**src/rtl/cnn_mux_pkg.sv**
```systemverilog
// Shared types for the lane merge/demux path: lane encoding, FSM states and
// a helper that steps a lane index round the three-lane ring.
package cnn_mux_pkg;

    localparam int NUM_LANES = 3;

    typedef enum logic [1:0] {
        LANE0 = 2'd0,
        LANE1 = 2'd1,
        LANE2 = 2'd2
    } lane_t;

    typedef enum logic {
        IDLE  = 1'b0,
        BURST = 1'b1
    } state_t;

    // Next lane in ring order 0 -> 1 -> 2 -> 0.
    function automatic lane_t lane_next(input lane_t lane);
        case (lane)
            LANE0:   return LANE1;
            LANE1:   return LANE2;
            default: return LANE0;
        endcase
    endfunction

endpackage

```
**src/rtl/rr_pick3.sv**
```systemverilog
// Combinational round-robin picker for three requesters: searches ptr+1,
// ptr+2, ptr (mod 3) and returns the first requesting lane.
module rr_pick3
    import cnn_mux_pkg::*;
(
    input  logic [2:0] req,
    input  lane_t      ptr,
    output logic       any,
    output lane_t      grant
);

    lane_t first;
    lane_t second;

    always_comb begin
        first  = lane_next(ptr);
        second = lane_next(first);
        any    = |req;
        grant  = ptr;
        if (req[first]) begin
            grant = first;
        end else if (req[second]) begin
            grant = second;
        end
    end

endmodule

```
**src/rtl/mux3_1_rr_merge.sv**
```systemverilog
// Three-lane to one-stream merge with round-robin burst arbitration and a
// registered output stage; out_sel tags each beat with its source lane.
module mux3_1_rr_merge
    import cnn_mux_pkg::*;
#(
    parameter int DATA_W    = 64,
    parameter int BURST_LEN = 4
) (
    input  logic              clk,
    input  logic              rst,
    input  logic [DATA_W-1:0] in_data_0,
    input  logic [DATA_W-1:0] in_data_1,
    input  logic [DATA_W-1:0] in_data_2,
    input  logic [2:0]        in_valid,
    output logic [2:0]        in_ready,
    output logic [DATA_W-1:0] out_data,
    output logic [1:0]        out_sel,
    output logic              out_last,
    output logic              out_valid,
    input  logic              out_ready
);

    localparam int CNT_W = $clog2(BURST_LEN);

    state_t            state;
    lane_t             grant;
    lane_t             rr_ptr;
    logic [CNT_W-1:0]  beat_cnt;

    logic              slot_free;
    logic              burst_open;
    logic              accept;
    logic              last_beat;
    logic              grant_valid;
    logic [DATA_W-1:0] grant_data;
    logic              pick_any;
    lane_t             pick_lane;

    rr_pick3 u_pick (
        .req   (in_valid),
        .ptr   (rr_ptr),
        .any   (pick_any),
        .grant (pick_lane)
    );

    assign slot_free  = !out_valid || out_ready;
    assign burst_open = (state == BURST) && slot_free;

    for (genvar gi = 0; gi < NUM_LANES; gi++) begin : g_ready
        assign in_ready[gi] = burst_open && (grant == lane_t'(gi));
    end

    assign accept    = |(in_valid & in_ready);
    assign last_beat = (beat_cnt == CNT_W'(BURST_LEN - 1));

    always_comb begin
        case (grant)
            LANE0: begin
                grant_data  = in_data_0;
                grant_valid = in_valid[0];
            end
            LANE1: begin
                grant_data  = in_data_1;
                grant_valid = in_valid[1];
            end
            default: begin
                grant_data  = in_data_2;
                grant_valid = in_valid[2];
            end
        endcase
    end

    always_ff @(posedge clk or posedge rst) begin
        if (rst) begin
            state     <= IDLE;
            grant     <= LANE0;
            rr_ptr    <= LANE2;
            beat_cnt  <= '0;
            out_data  <= '0;
            out_sel   <= 2'd0;
            out_last  <= 1'b0;
            out_valid <= 1'b0;
        end else begin
            case (state)
                IDLE: begin
                    if (pick_any) begin
                        grant    <= pick_lane;
                        beat_cnt <= '0;
                        state    <= BURST;
                    end
                end
                BURST: begin
                    if (accept) begin
                        beat_cnt <= beat_cnt + 1'b1;
                        if (last_beat) begin
                            rr_ptr <= grant;
                            state  <= IDLE;
                        end
                    end else if (slot_free && !grant_valid) begin
                        // Lane went quiet mid-burst: close a short burst without out_last.
                        rr_ptr <= grant;
                        state  <= IDLE;
                    end
                end
                default: state <= IDLE;
            endcase

            if (accept) begin
                out_data  <= grant_data;
                out_sel   <= grant;
                out_last  <= last_beat;
                out_valid <= 1'b1;
            end else if (out_ready) begin
                out_valid <= 1'b0;
                out_last  <= 1'b0;
            end
        end
    end

endmodule
```
**config.mk**
```make
export PLATFORM = asap7
export DESIGN_NAME = mux3_1_rr_merge
export DESIGN_NICKNAME = d
export VERILOG_FILES = /design/src/rtl/cnn_mux_pkg.sv /design/src/rtl/rr_pick3.sv /design/src/rtl/mux3_1_rr_merge.sv
export SDC_FILE = /design/constraint.sdc
export NUM_CORES = 1
export LEC_CHECK = 0
export BUFFER_PORTS_ARGS = -buffer_cell BUFx2_ASAP7_75t_R
export CAP_MARGIN = 25
export CELL_PAD_IN_SITES_DETAIL_PLACEMENT = 1
export CELL_PAD_IN_SITES_GLOBAL_PLACEMENT = 1
export CORE_MARGIN = 0.5
export CORE_UTILIZATION = 36
export CORNER = TC
export DETAILED_ROUTE_END_ITERATION = 12
export GPL_TIMING_DRIVEN = 0
export PLACE_DENSITY = 0.89
export SKIP_CTS_REPAIR_TIMING = 1
export SYNTH_ARGS = -nofsm -noshare
export SYNTH_HDL_FRONTEND = slang
export SYNTH_SLANG_ARGS = --single-unit
```
**constraint.sdc**
```tcl
# times in ps, capacitances in fF
create_clock -name clk -period 390 [get_ports clk]
set_input_delay 78 -clock clk [delete_from_list [all_inputs] [get_ports clk]]
set_output_delay 78 -clock clk [all_outputs]
set_load 5 [all_outputs]
```
==> run metrics, run 1 <==
leak pwr=80.7 nW; Rows=52; min-delay worst type=input pin to flop; register clock-pin slew on the reported worst setup and hold paths=25 ps; share of the cycle needed by the critical path after routing=94.6%; P&R area growth vs syn=39.1%; global-route track usage on M4=3.41%; result of the run=completed; leading cell type in the layout, fill and taps excluded=BUFx2_ASAP7_75t_R; actual slew at the worst max-slew pin=112 ps; number of global-route vias before repair=6586; Setup-failing EPs final=0; count of cell types in the netlist=33; total half-perimeter wirelength after legalization and detailed placement=1680 um; area of the core=199 um^2; maximum clock insertion buffer count=2; primary flip-flop cell chosen by synthesis mapping=DFFASRHQNx1_ASAP7_75t_R; M2 Track Usage GR=23.6%; clock tree from TritonCTS=done; Antenna Violating Nets Remaining=0; Syn Area/Cell=0.129 um^2; peak supply drop=3.93 mV; Clk Tree Root Cell=BUFx4_ASAP7_75t_R; I/O pin cnt=269; FF+latch count, synth=75; critical path required time=312 ps; category of the most critical setup path=flop to primary output; pin count of the biggest net entering global routing=30; highest achievable clock rate=2.71 GHz; overall routed net length=2070 um; insertion delay to the later sink of the worst-skew pair=64 ps; overall die height=15.2 um; final-report hold violation count=0; die boundary width=15.2 um; first-iteration detailed-routing DRC count=130; initial standard-cell utilization of the core=36.6%; share of final-layout standard cells stronger than drive strength 1=64.7%; full die area=231 um^2; most frequent cells in the layout=BUFx2_ASAP7_75t_R (292), AO21x1_ASAP7_75t_R (76), INVx1_ASAP7_75t_R (75), DFFASRHQNx1_ASAP7_75t_R (75), TIEHIx1_ASAP7_75t_R (75); antenna cells=0; post-route minimum period=369 ps; WP data arrival=291 ps; clock tree sinks=75; worst slew margin relative to its limit=64.9%; final routed DRC violation total=0; setup clock skew after layout=4.99 ps; final net count=1120; number of violations of the max-capacitance limit=0; share of synthesized flip-flops with an asynchronous set or reset=100%; RePlAce Congestion=0.574; unrepaired setup endpoints after global routing=no; M3 Track Usage GR=21.5%; post-synthesis instance total=565; number of warnings reported in the yosys synthesis log=1; fin. max-slew vios=0; global-route usage over all layers=10.9%; most used routing layer in global routing=M2; endpoint type of the worst setup path=primary output; maximum fanout encountered on the critical timing path=10; worst hold-check slack=35.9 ps; sequential-to-total area share from yosys stat=39.1%; mean routed wirelength per cell=2.00 um; total negative slack=0 ps; 1st-pass router iterations=3; mean number of vias per cell=6.36; kind of launch point of the worst setup path=flop; port bufs=268; first-pass GRT wire length=3170 um; vias after detailed routing=6558; H-tree level count=3; cell area power density=17700 nW/um^2; leftover overflow at the end of global routing=0; CTS buffer count=9; synthesized area=72.7 um^2
through the flow:
step	instance area [um^2]	total power [W]	worst slack, ps	utilization [%]	std cells
6_report	101	0.00179	21.1	50.9	1031
5_1_grt	101	0.00186	0.114	50.9	1031
4_1_cts	101	0.00180	-8.27	50.8	1029
3_5_place_dp	99.1	0.00164	66.9	49.9	1013
3_3_place_gp	98.5	0.00163	-81.9	49.6	1011
2_1_floorplan	75.9	0.00139	25.2	-	639
path summary, 6_finish.rpt:
check / from / end / slack, ps / cells after the start
setup / recovery: grant[0] / in_ready[2] / 21 / 5
hold / removal: out_ready / out_last / 36 / 3
setup reg to reg: grant[1] / out_data[18] / 76 / 7
hold reg to reg: out_sel[1] / out_sel[1] / 57 / 1
max in group asynchronous: rst / rr_ptr[1] / 233 / 4
min in group asynchronous: rst / out_data[30] / 36 / 2
final cells by class:
cell class	instances	area, um^2
Tie cell	75	3.28
Fill cell	1512	97.6
Sequential cell	75	28.4
Tap cell	104	3.03
Clock buffer	13	1.57
Timing Repair Buffer	272	20.4
Clock inverter	3	0.219
Inverter	78	3.46
Multi-Input combinational cell	367	35.9
Buffer	44	4.83
power by group:
group	leakage (nW)	switching [W]	total (W)	internal (W)
registers	12.7	0.0000406	0.000421	0.000381
logic	65.7	0.000615	0.00121	0.000599
clock network	2.23	0.0000809	0.000158	0.0000769
worst max-delay path, cell delays in order, from the launching register on:
cell	delay, ps
DFFASRHQNx1_ASAP7_75t_R	69
BUFx2_ASAP7_75t_R	39
BUFx2_ASAP7_75t_R	39
NAND2x1_ASAP7_75t_R	26
NOR3x1_ASAP7_75t_R	20
BUFx2_ASAP7_75t_R	31
registers in the layout, summed over array words and instances, names as in the netlist:
signal / cells
beat_cnt: 2
state: 1
rr_ptr: 2
out_valid: 1
out_data: 64
out_sel: 2
out_last: 1
grant: 2
synth_stat cells (2+ instances only):
| cell type | number | share of area [%] |
|---|---|---|
| NAND2x1_ASAP7_75t_R | 6 | 0.72 |
| AND2x2_ASAP7_75t_R | 68 | 8.2 |
| OAI21x1_ASAP7_75t_R | 2 | 0.32 |
| OA21x2_ASAP7_75t_R | 2 | 0.28 |
| BUFx2_ASAP7_75t_R | 23 | 2.3 |
| AO32x1_ASAP7_75t_R | 2 | 0.32 |
| OA211x2_ASAP7_75t_R | 65 | 10 |
| NOR2x1_ASAP7_75t_R | 3 | 0.36 |
| AO21x2_ASAP7_75t_R | 60 | 8.4 |
| DFFASRHQNx1_ASAP7_75t_R | 75 | 39 |
| BUFx12f_ASAP7_75t_R | 7 | 2.5 |
| AO21x1_ASAP7_75t_R | 76 | 9.2 |
| OR3x1_ASAP7_75t_R | 3 | 0.36 |
| OR2x2_ASAP7_75t_R | 64 | 7.7 |
| INVx1_ASAP7_75t_R | 76 | 4.6 |
| BUFx3_ASAP7_75t_R | 12 | 1.4 |
| AND3x1_ASAP7_75t_R | 2 | 0.24 |
| AO211x2_ASAP7_75t_R | 2 | 0.64 |
| AOI21x1_ASAP7_75t_R | 2 | 0.32 |
| INVx2_ASAP7_75t_R | 2 | 0.16 |
per-layer routing:
layer | wire length, um | vias to the layer above
M1 | - | 2518
M2 | 747 | 3427
M3 | 962 | 405
M4 | 186 | 208
M5 | 170 | 0
M6 | 0 | 0
M7 | 0 | -
cells by family after synthesis:
logic type	Yosys count	share of synthesized area (%)
AO/OA/AOI/OAI	214	30.6
AND/OR/NAND/NOR	153	18.8
buffers and inverters	122	11.4
flip-flops	75	39.1
other	1	0.0602
No activity file was read; power rests on OpenSTA's default activity.
==> inputs of run 2 (changes only) <==
Settings changed: SETUP_SLACK_MARGIN set to 50.0.
==> run 2 against run 1 <==
Global-route usage shrank 0.14 points. Final cell count up 0.39%. Highest routed layer unchanged. Register-to-register slack got worse by 11 ps. Critical path type unchanged. Clock power about the same. Largest cell class unchanged.
==> run metrics, run 2 (synthesis results as in run 1) <==
Placement Setup Slack=67.5 ps (was 66.9 ps); crit path capture=in_ready[0] (was in_ready[2]); post-route minimum period=340 ps (was 369 ps); pin count of the biggest net entering global routing=29 (was 30); leftover overflow at the end of global routing=0 (unchanged); sequential fraction of design power=23.3% (was 23.5%); Reg-to-Reg End=out_data[37] (was out_data[18]); routed length on M4=195 um (was 186 um); global-route usage over all layers=10.8% (was 10.9%); overall die height=15.2 um (unchanged); proportion of power drawn by combinational gates=68.1% (was 67.7%); mean routed wirelength per cell=2.00 um (about the same); reg2reg path depth=8 (was 7); cells traversed along the worst timing path=INVx2 > OR3x4 > NOR2x1 > BUFx3 (was BUFx2 > BUFx2 > NAND2x1 > NOR3x1 > BUFx2); WP data arrival=262 ps (was 291 ps); CTS buffer count=9 (unchanged); P&R area growth vs syn=39.9% (was 39.1%); M2 wire length=726 um (was 747 um); slowest stage cell, crit path=DFFASRHQNx1_ASAP7_75t_R (unchanged); final-report hold violation count=0 (unchanged); M3 Routed Length=969 um (was 962 um); worst slew margin relative to its limit=58.4% (was 64.9%); share of final-layout standard cells stronger than drive strength 1=65.0% (was 64.7%); Antenna Violating Nets Remaining=0 (unchanged); final routed DRC violation total=0 (unchanged); critical path startpoint=grant[1] (was grant[0]); reg-to-reg slack, setup=65 ps (was 76 ps); first-pass GRT wire length=3140 um (was 3170 um); unrepaired setup endpoints after global routing=yes (was no); antenna cells=0 (unchanged); cell family with most CP delay=flip-flops (was buffers and inverters); final net count=1124 (was 1120); port bufs=268 (unchanged); Clk Tree Root Cell=BUFx4_ASAP7_75t_R (unchanged); fin. max-slew vios=0 (unchanged); total negative slack=0 ps (unchanged); most frequent cells in the layout=BUFx2_ASAP7_75t_R (287), AO21x1_ASAP7_75t_R (76), INVx1_ASAP7_75t_R (75), DFFASRHQNx1_ASAP7_75t_R (75), TIEHIx1_ASAP7_75t_R (75) (was BUFx2_ASAP7_75t_R (292), AO21x1_ASAP7_75t_R (76), INVx1_ASAP7_75t_R (75), DFFASRHQNx1_ASAP7_75t_R (75), TIEHIx1_ASAP7_75t_R (75)); insertion delay to the later sink of the worst-skew pair=63 ps (was 64 ps); setup ws final=49.9 ps (was 21.1 ps); 1st-pass router iterations=4 (was 3); first-iteration detailed-routing DRC count=130 (unchanged); die boundary width=15.2 um (unchanged); min-delay worst type=input pin to async pin (was input pin to flop); net switching power of the design=0.000742 W (was 0.000736 W); area of the core=199 um^2 (unchanged); number of violations of the max-capacitance limit=0 (unchanged); actual slew at the worst max-slew pin=133 ps (was 112 ps); result of the run=completed (unchanged); share of the cycle needed by the critical path after routing=87.2% (was 94.6%); maximum fanout encountered on the critical timing path=5 (was 10); vias after detailed routing=6589 (was 6558); Rows=52 (unchanged); I/O pin cnt=269 (unchanged); number of global-route vias before repair=6619 (was 6586); internal power=0.00107 W (was 0.00106 W); switching share of total power=41.0% (was 41.1%); Placement Cell Area=99.1 um^2 (unchanged); kind of launch point of the worst setup path=flop (unchanged); Setup-failing EPs final=0 (unchanged); total half-perimeter wirelength after legalization and detailed placement=1690 um (was 1680 um); H-tree level count=3 (unchanged); maximum clock insertion buffer count=2 (unchanged); part of the power in the clock network=8.6% (was 8.8%); register with the most flip-flops=out_data (unchanged); peak supply drop=3.88 mV (was 3.93 mV); highest achievable clock rate=2.94 GHz (was 2.71 GHz); FF-to-FF Start=grant[1] (unchanged); final design area excluding fillers=102 um^2 (was 101 um^2); endpoint type of the worst setup path=primary output (unchanged); critical path required time=312 ps (about the same); clock tree sinks=75 (unchanged); overall routed net length=2070 um (about the same); register clock-pin slew on the reported worst setup and hold paths=25 ps (about the same); initial standard-cell utilization of the core=36.6% (unchanged); Levels on crit path=4 (was 5); Max stage delay on crit path=79 ps (was 69 ps); leading cell type in the layout, fill and taps excluded=BUFx2_ASAP7_75t_R (unchanged); leak pwr=81.5 nW (was 80.7 nW); cell area power density=17800 nW/um^2 (was 17700 nW/um^2); flip-flop count of the largest register after layout=64 (unchanged); setup clock skew after layout=4.01 ps (was 4.99 ps); Buf+Inv Stages, Crit Path=2 (was 3); RePlAce Congestion=0.559 (was 0.574); Layout fillers=1528 (was 1512); category of the most critical setup path=flop to primary output (unchanged); full die area=231 um^2 (unchanged); clock tree from TritonCTS=done (unchanged); mean number of vias per cell=6.37 (was 6.36)
## run 2: layout make-up
type | count | area [um^2] | area share [%]
flip-flops and latches | 75 | 28.4 | 28.0
inverters | 78 | 3.46 | 3.40
well taps | 104 | 3.03 | 2.98
clock buffers | 13 | 1.55 | 1.52
clock inverters | 3 | 0.233 | 0.230
multi-input cells | 367 | 36.0 | 35.4
repair buffers | 276 | 20.7 | 20.4
tie cells | 75 | 3.28 | 3.23
plain buffers | 44 | 4.96 | 4.88
## run 2: power by group through the flow
stage / Clock, W / Combinational (W) / Sequential [W]
finish: 0.000156 / 0.00123 / 0.000422
global route: 0.000166 / 0.00128 / 0.000427
CTS: 0.000158 / 0.00122 / 0.000425
detailed placement: 0 / 0.00121 / 0.000431
global placement: 0 / 0.00120 / 0.000429
floorplan: 0 / 0.000963 / 0.000424
## run 2: worst min-delay path by stage
stage | slack (ps) | to | cells past startpoint
6_report | 37 | out_data[24] | 2
5_1_grt | 32 | out_last | 3
4_1_cts | 35 | out_last | 3
3_5_place_dp | 57 | out_sel[1] | 1
3_3_place_gp | 58 | out_sel[1] | 1
2_1_floorplan | 55 | out_sel[1] | 1
## run 2: per-layer routing
metal | up-vias | GRT usage [%] | part of all wire (%)
M5 | 0 | 5.60 | 8.7
M6 | 0 | 0 | 0
M3 | 417 | 21.9 | 47
M2 | 3446 | 22.6 | 35
M1 | 2526 | - | -
M4 | 200 | 2.87 | 9.4
M7 | - | 0 | 0
## run 2: per-stage QoR
step	hold WS (ps)	instances	total power (W)	utilization (%)
after global routing	32.1	1035	0.00188	51.2
final	37.2	1035	0.00181	51.2
after floorplan	54.9	639	0.00139	-
after CTS	35.0	1029	0.00180	50.8
after global placement	57.7	1011	0.00163	49.6
after detailed placement	57.0	1013	0.00164	49.9
==> inputs of run 3 (changes only) <==
Settings changed: ABC_AREA set to 1.
==> run 3 against run 2 <==
Non-clock buffer count shrank 1. Global-route usage grew 0.24 points. Hold slack lost 12 ps. Register-to-register slack gained 19 ps. Clock-buffer cell count is the same. Area after synthesis shrank 3.6%. Critical path depth grew 2. Sequential cell count is the same. Combinational power is essentially flat. Sequential power shrank 4%. Clock power shrank 3%.
==> run metrics, run 3 <==
final net count=1078 (was 1124); RePlAce Congestion=0.560 (was 0.559); overall die height=14.9 um (was 15.2 um); maximum fanout encountered on the critical timing path=5 (unchanged); Syn Area/Cell=0.135 um^2 (was 0.129 um^2); reg2reg path depth=9 (was 8); sequential-to-total area share from yosys stat=40.6% (was 39.1%); setup clock skew after layout=3.91 ps (was 4.01 ps); register with the most flip-flops=out_data (unchanged); part of the power in the clock network=8.6% (about the same); leftover overflow at the end of global routing=0 (unchanged); leak pwr=72.9 nW (was 81.5 nW); maximum clock insertion buffer count=2 (unchanged); share of the synthesized area in the top cell type=40.6% (was 39.1%); min-delay worst type=input pin to async pin (unchanged); cell family with most CP delay=buffers and inverters (was flip-flops); Layout fillers=1465 (was 1528); share of final-layout standard cells stronger than drive strength 1=52.5% (was 65.0%); proportion of power drawn by combinational gates=68.3% (was 68.1%); CTS buffer count=9 (unchanged); share of the cycle needed by the critical path after routing=83.2% (was 87.2%); vias after detailed routing=6426 (was 6589); worst slew margin relative to its limit=74.2% (was 58.4%); actual slew at the worst max-slew pin=82.6 ps (was 133 ps); flip-flop count of the largest register after layout=64 (unchanged); port bufs=268 (unchanged); H-tree level count=3 (unchanged); number of violations of the max-capacitance limit=0 (unchanged); Antenna Violating Nets Remaining=0 (unchanged); result of the run=completed (unchanged); unrepaired setup endpoints after global routing=no (was yes); overall routed net length=2030 um (was 2070 um); first-pass GRT wire length=3170 um (was 3140 um); FF-to-FF Start=grant[1] (unchanged); peak supply drop=3.77 mV (was 3.88 mV); highest achievable clock rate=3.08 GHz (was 2.94 GHz); Rows=51 (was 52); cells traversed along the worst timing path=BUFx12 > INVx5 > NOR2x1 > BUFx6f > AND2x2 > BUFx3 (was INVx2 > OR3x4 > NOR2x1 > BUFx3); kind of launch point of the worst setup path=flop (unchanged); first-iteration detailed-routing DRC count=196 (was 130); 1st-pass router iterations=4 (unchanged); mean routed wirelength per cell=2.05 um (was 2.00 um); net switching power of the design=0.000753 W (was 0.000742 W); P&R area growth vs syn=41.1% (was 39.9%); synthesized area=70.0 um^2 (was 72.7 um^2); I/O pin cnt=269 (unchanged); Buf+Inv Stages, Crit Path=4 (was 2); sequential fraction of design power=23.1% (was 23.3%); post-synthesis instance total=519 (was 565); Max stage delay on crit path=63 ps (was 79 ps); fin. max-slew vios=0 (unchanged); number of warnings reported in the yosys synthesis log=1 (unchanged); share of synthesized flip-flops with an asynchronous set or reset=100% (unchanged); register clock-pin slew on the reported worst setup and hold paths=25 ps (about the same); Clk Tree Root Cell=BUFx4_ASAP7_75t_R (unchanged); count of cell types in the netlist=27 (was 33); leading cell type in the layout, fill and taps excluded=BUFx2_ASAP7_75t_R (unchanged); Setup-failing EPs final=0 (unchanged); post-route minimum period=325 ps (was 340 ps); final-report hold violation count=0 (unchanged); total half-perimeter wirelength after legalization and detailed placement=1600 um (was 1690 um); internal power=0.000998 W (was 0.00107 W); top cells by area, synth=DFFASRHQNx1_ASAP7_75t_R (41%), AO221x1_ASAP7_75t_R (13%), AND2x2_ASAP7_75t_R (8.2%) (was DFFASRHQNx1_ASAP7_75t_R (39%), OA211x2_ASAP7_75t_R (10%), AO21x1_ASAP7_75t_R (9.2%)); pin count of the biggest net entering global routing=27 (was 29); WP data arrival=247 ps (was 262 ps); clock tree from TritonCTS=done (unchanged); library cell with the highest instance count after synthesis=INVx1_ASAP7_75t_R; die boundary width=14.9 um (was 15.2 um); number of global-route vias before repair=6487 (was 6619); Final Non-Filler Cells=987 (was 1035); FF+latch count, synth=75 (unchanged); switching share of total power=43.0% (was 41.0%); primary flip-flop cell chosen by synthesis mapping=DFFASRHQNx1_ASAP7_75t_R (unchanged); antenna cells=0 (unchanged); area of the core=191 um^2 (was 199 um^2); global-route usage over all layers=11.0% (was 10.8%); critical path required time=312 ps (about the same); clock tree sinks=75 (unchanged); category of the most critical setup path=flop to primary output (unchanged); cell area power density=17700 nW/um^2 (was 17800 nW/um^2); initial standard-cell utilization of the core=36.6% (about the same); reg-to-reg slack, setup=84 ps (was 65 ps); slowest stage cell, crit path=DFFASRHQNx1_ASAP7_75t_R (unchanged); insertion delay to the later sink of the worst-skew pair=63 ps (about the same); dpl cells=966 (was 1013); endpoint type of the worst setup path=primary output (unchanged); top cells by instance count after synthesis=INVx1_ASAP7_75t_R (80), DFFASRHQNx1_ASAP7_75t_R (75), AND2x2_ASAP7_75t_R (66), AND3x1_ASAP7_75t_R (64), AO221x1_ASAP7_75t_R (64) (was AO21x1_ASAP7_75t_R (76), INVx1_ASAP7_75t_R (76), DFFASRHQNx1_ASAP7_75t_R (75), AND2x2_ASAP7_75t_R (68), OA211x2_ASAP7_75t_R (65)); full die area=223 um^2 (was 231 um^2); area leader, netlist=DFFASRHQNx1_ASAP7_75t_R (unchanged); most frequent cells in the layout=BUFx2_ASAP7_75t_R (299), INVx1_ASAP7_75t_R (79), DFFASRHQNx1_ASAP7_75t_R (75), TIEHIx1_ASAP7_75t_R (75), AND2x2_ASAP7_75t_R (66) (was BUFx2_ASAP7_75t_R (287), AO21x1_ASAP7_75t_R (76), INVx1_ASAP7_75t_R (75), DFFASRHQNx1_ASAP7_75t_R (75), TIEHIx1_ASAP7_75t_R (75)); total negative slack=0 ps (unchanged); mean number of vias per cell=6.51 (was 6.37); final routed DRC violation total=0 (unchanged); fin util=51.7% (was 51.2%); Reg-to-Reg End=out_data[18] (was out_data[37])
run 3: changes by cell type after synthesis, sizes merged, moves of 9 or more:
cell   change
AO21      -66
OA211     -65
OR2       -65
AO221     +64
AND3      +62
NAND2      +9
NOR2       +9
run 3: per-layer routing:
layer / routed length (um) / global-route usage (%) / up-vias
M7: 0 / 0 / -
M6: 0 / 0 / 0
M5: 155 / 5.29 / 0
M4: 202 / 3.29 / 164
M3: 920 / 21.1 / 434
M2: 748 / 24.6 / 3399
M1: - / - / 2429
run 3: layout make-up:
class	count	area, um^2	area share (%)
multi-input combinational	315	33.0	33.4
sequential	75	28.4	28.8
timing repair buffer	276	20.8	21.1
buffer	43	4.69	4.75
inverter	85	3.89	3.94
tie	75	3.28	3.32
tap	102	2.97	3.01
clock buffer	13	1.44	1.46
clock inverter	3	0.248	0.251
run 3: kinds of logic after synthesis:
kind of cell	share of synthesized area, %
other	0.0625
flip-flops	40.6
AND/OR/NAND/NOR	21.4
buffers and inverters	12.2
AO/OA/AOI/OAI	25.8
run 3: power by group through the flow:
stage | clock, W | combinational [W] | sequential (W)
CTS | 0.000153 | 0.00119 | 0.000406
detailed placement | 0 | 0.00119 | 0.000413
global placement | 0 | 0.00117 | 0.000411
floorplan | 0 | 0.000940 | 0.000408
finish | 0.000151 | 0.00120 | 0.000404
global route | 0.000160 | 0.00125 | 0.000410
run 3: worst reg2reg max path, stage by stage, from the launching register on:
cell and delay [ps]:
DFFASRHQNx1_ASAP7_75t_R 63, BUFx12_ASAP7_75t_R 31, BUFx3_ASAP7_75t_R 20, NAND2x2_ASAP7_75t_R 16
NOR2x1_ASAP7_75t_R 14, OAI21x1_ASAP7_75t_R 21, BUFx3_ASAP7_75t_R 34, BUFx2_ASAP7_75t_R 40
AND3x1_ASAP7_75t_R 33, AO21x2_ASAP7_75t_R 17
run 3: worst max path at each step:
stage	startpoint	to	slack, ps	cells past startpoint
floorplan	state	out_data[0]	118	8
global placement	out_ready	out_data[21]	91	8
detailed placement	out_ready	out_data[21]	89	8
CTS	grant[1]	in_ready[1]	37	6
global route	state	in_ready[0]	54	4
finish	grant[1]	in_ready[1]	65	6
run 3: metrics by stage:
| stage | hold WS [ps] | setup WS (ps) | total power [W] | instance area, um^2 |
|---|---|---|---|---|
| 6_report | 24.8 | 65.5 | 0.00175 | 98.8 |
| 5_1_grt | 20.7 | 53.9 | 0.00182 | 98.8 |
| 4_1_cts | 23.0 | 36.8 | 0.00175 | 98.3 |
| 3_5_place_dp | 68.9 | 89.4 | 0.00160 | 96.6 |
| 3_3_place_gp | 68.6 | 91.4 | 0.00159 | 95.8 |
| 2_1_floorplan | 74.1 | 118 | 0.00135 | 73.3 |
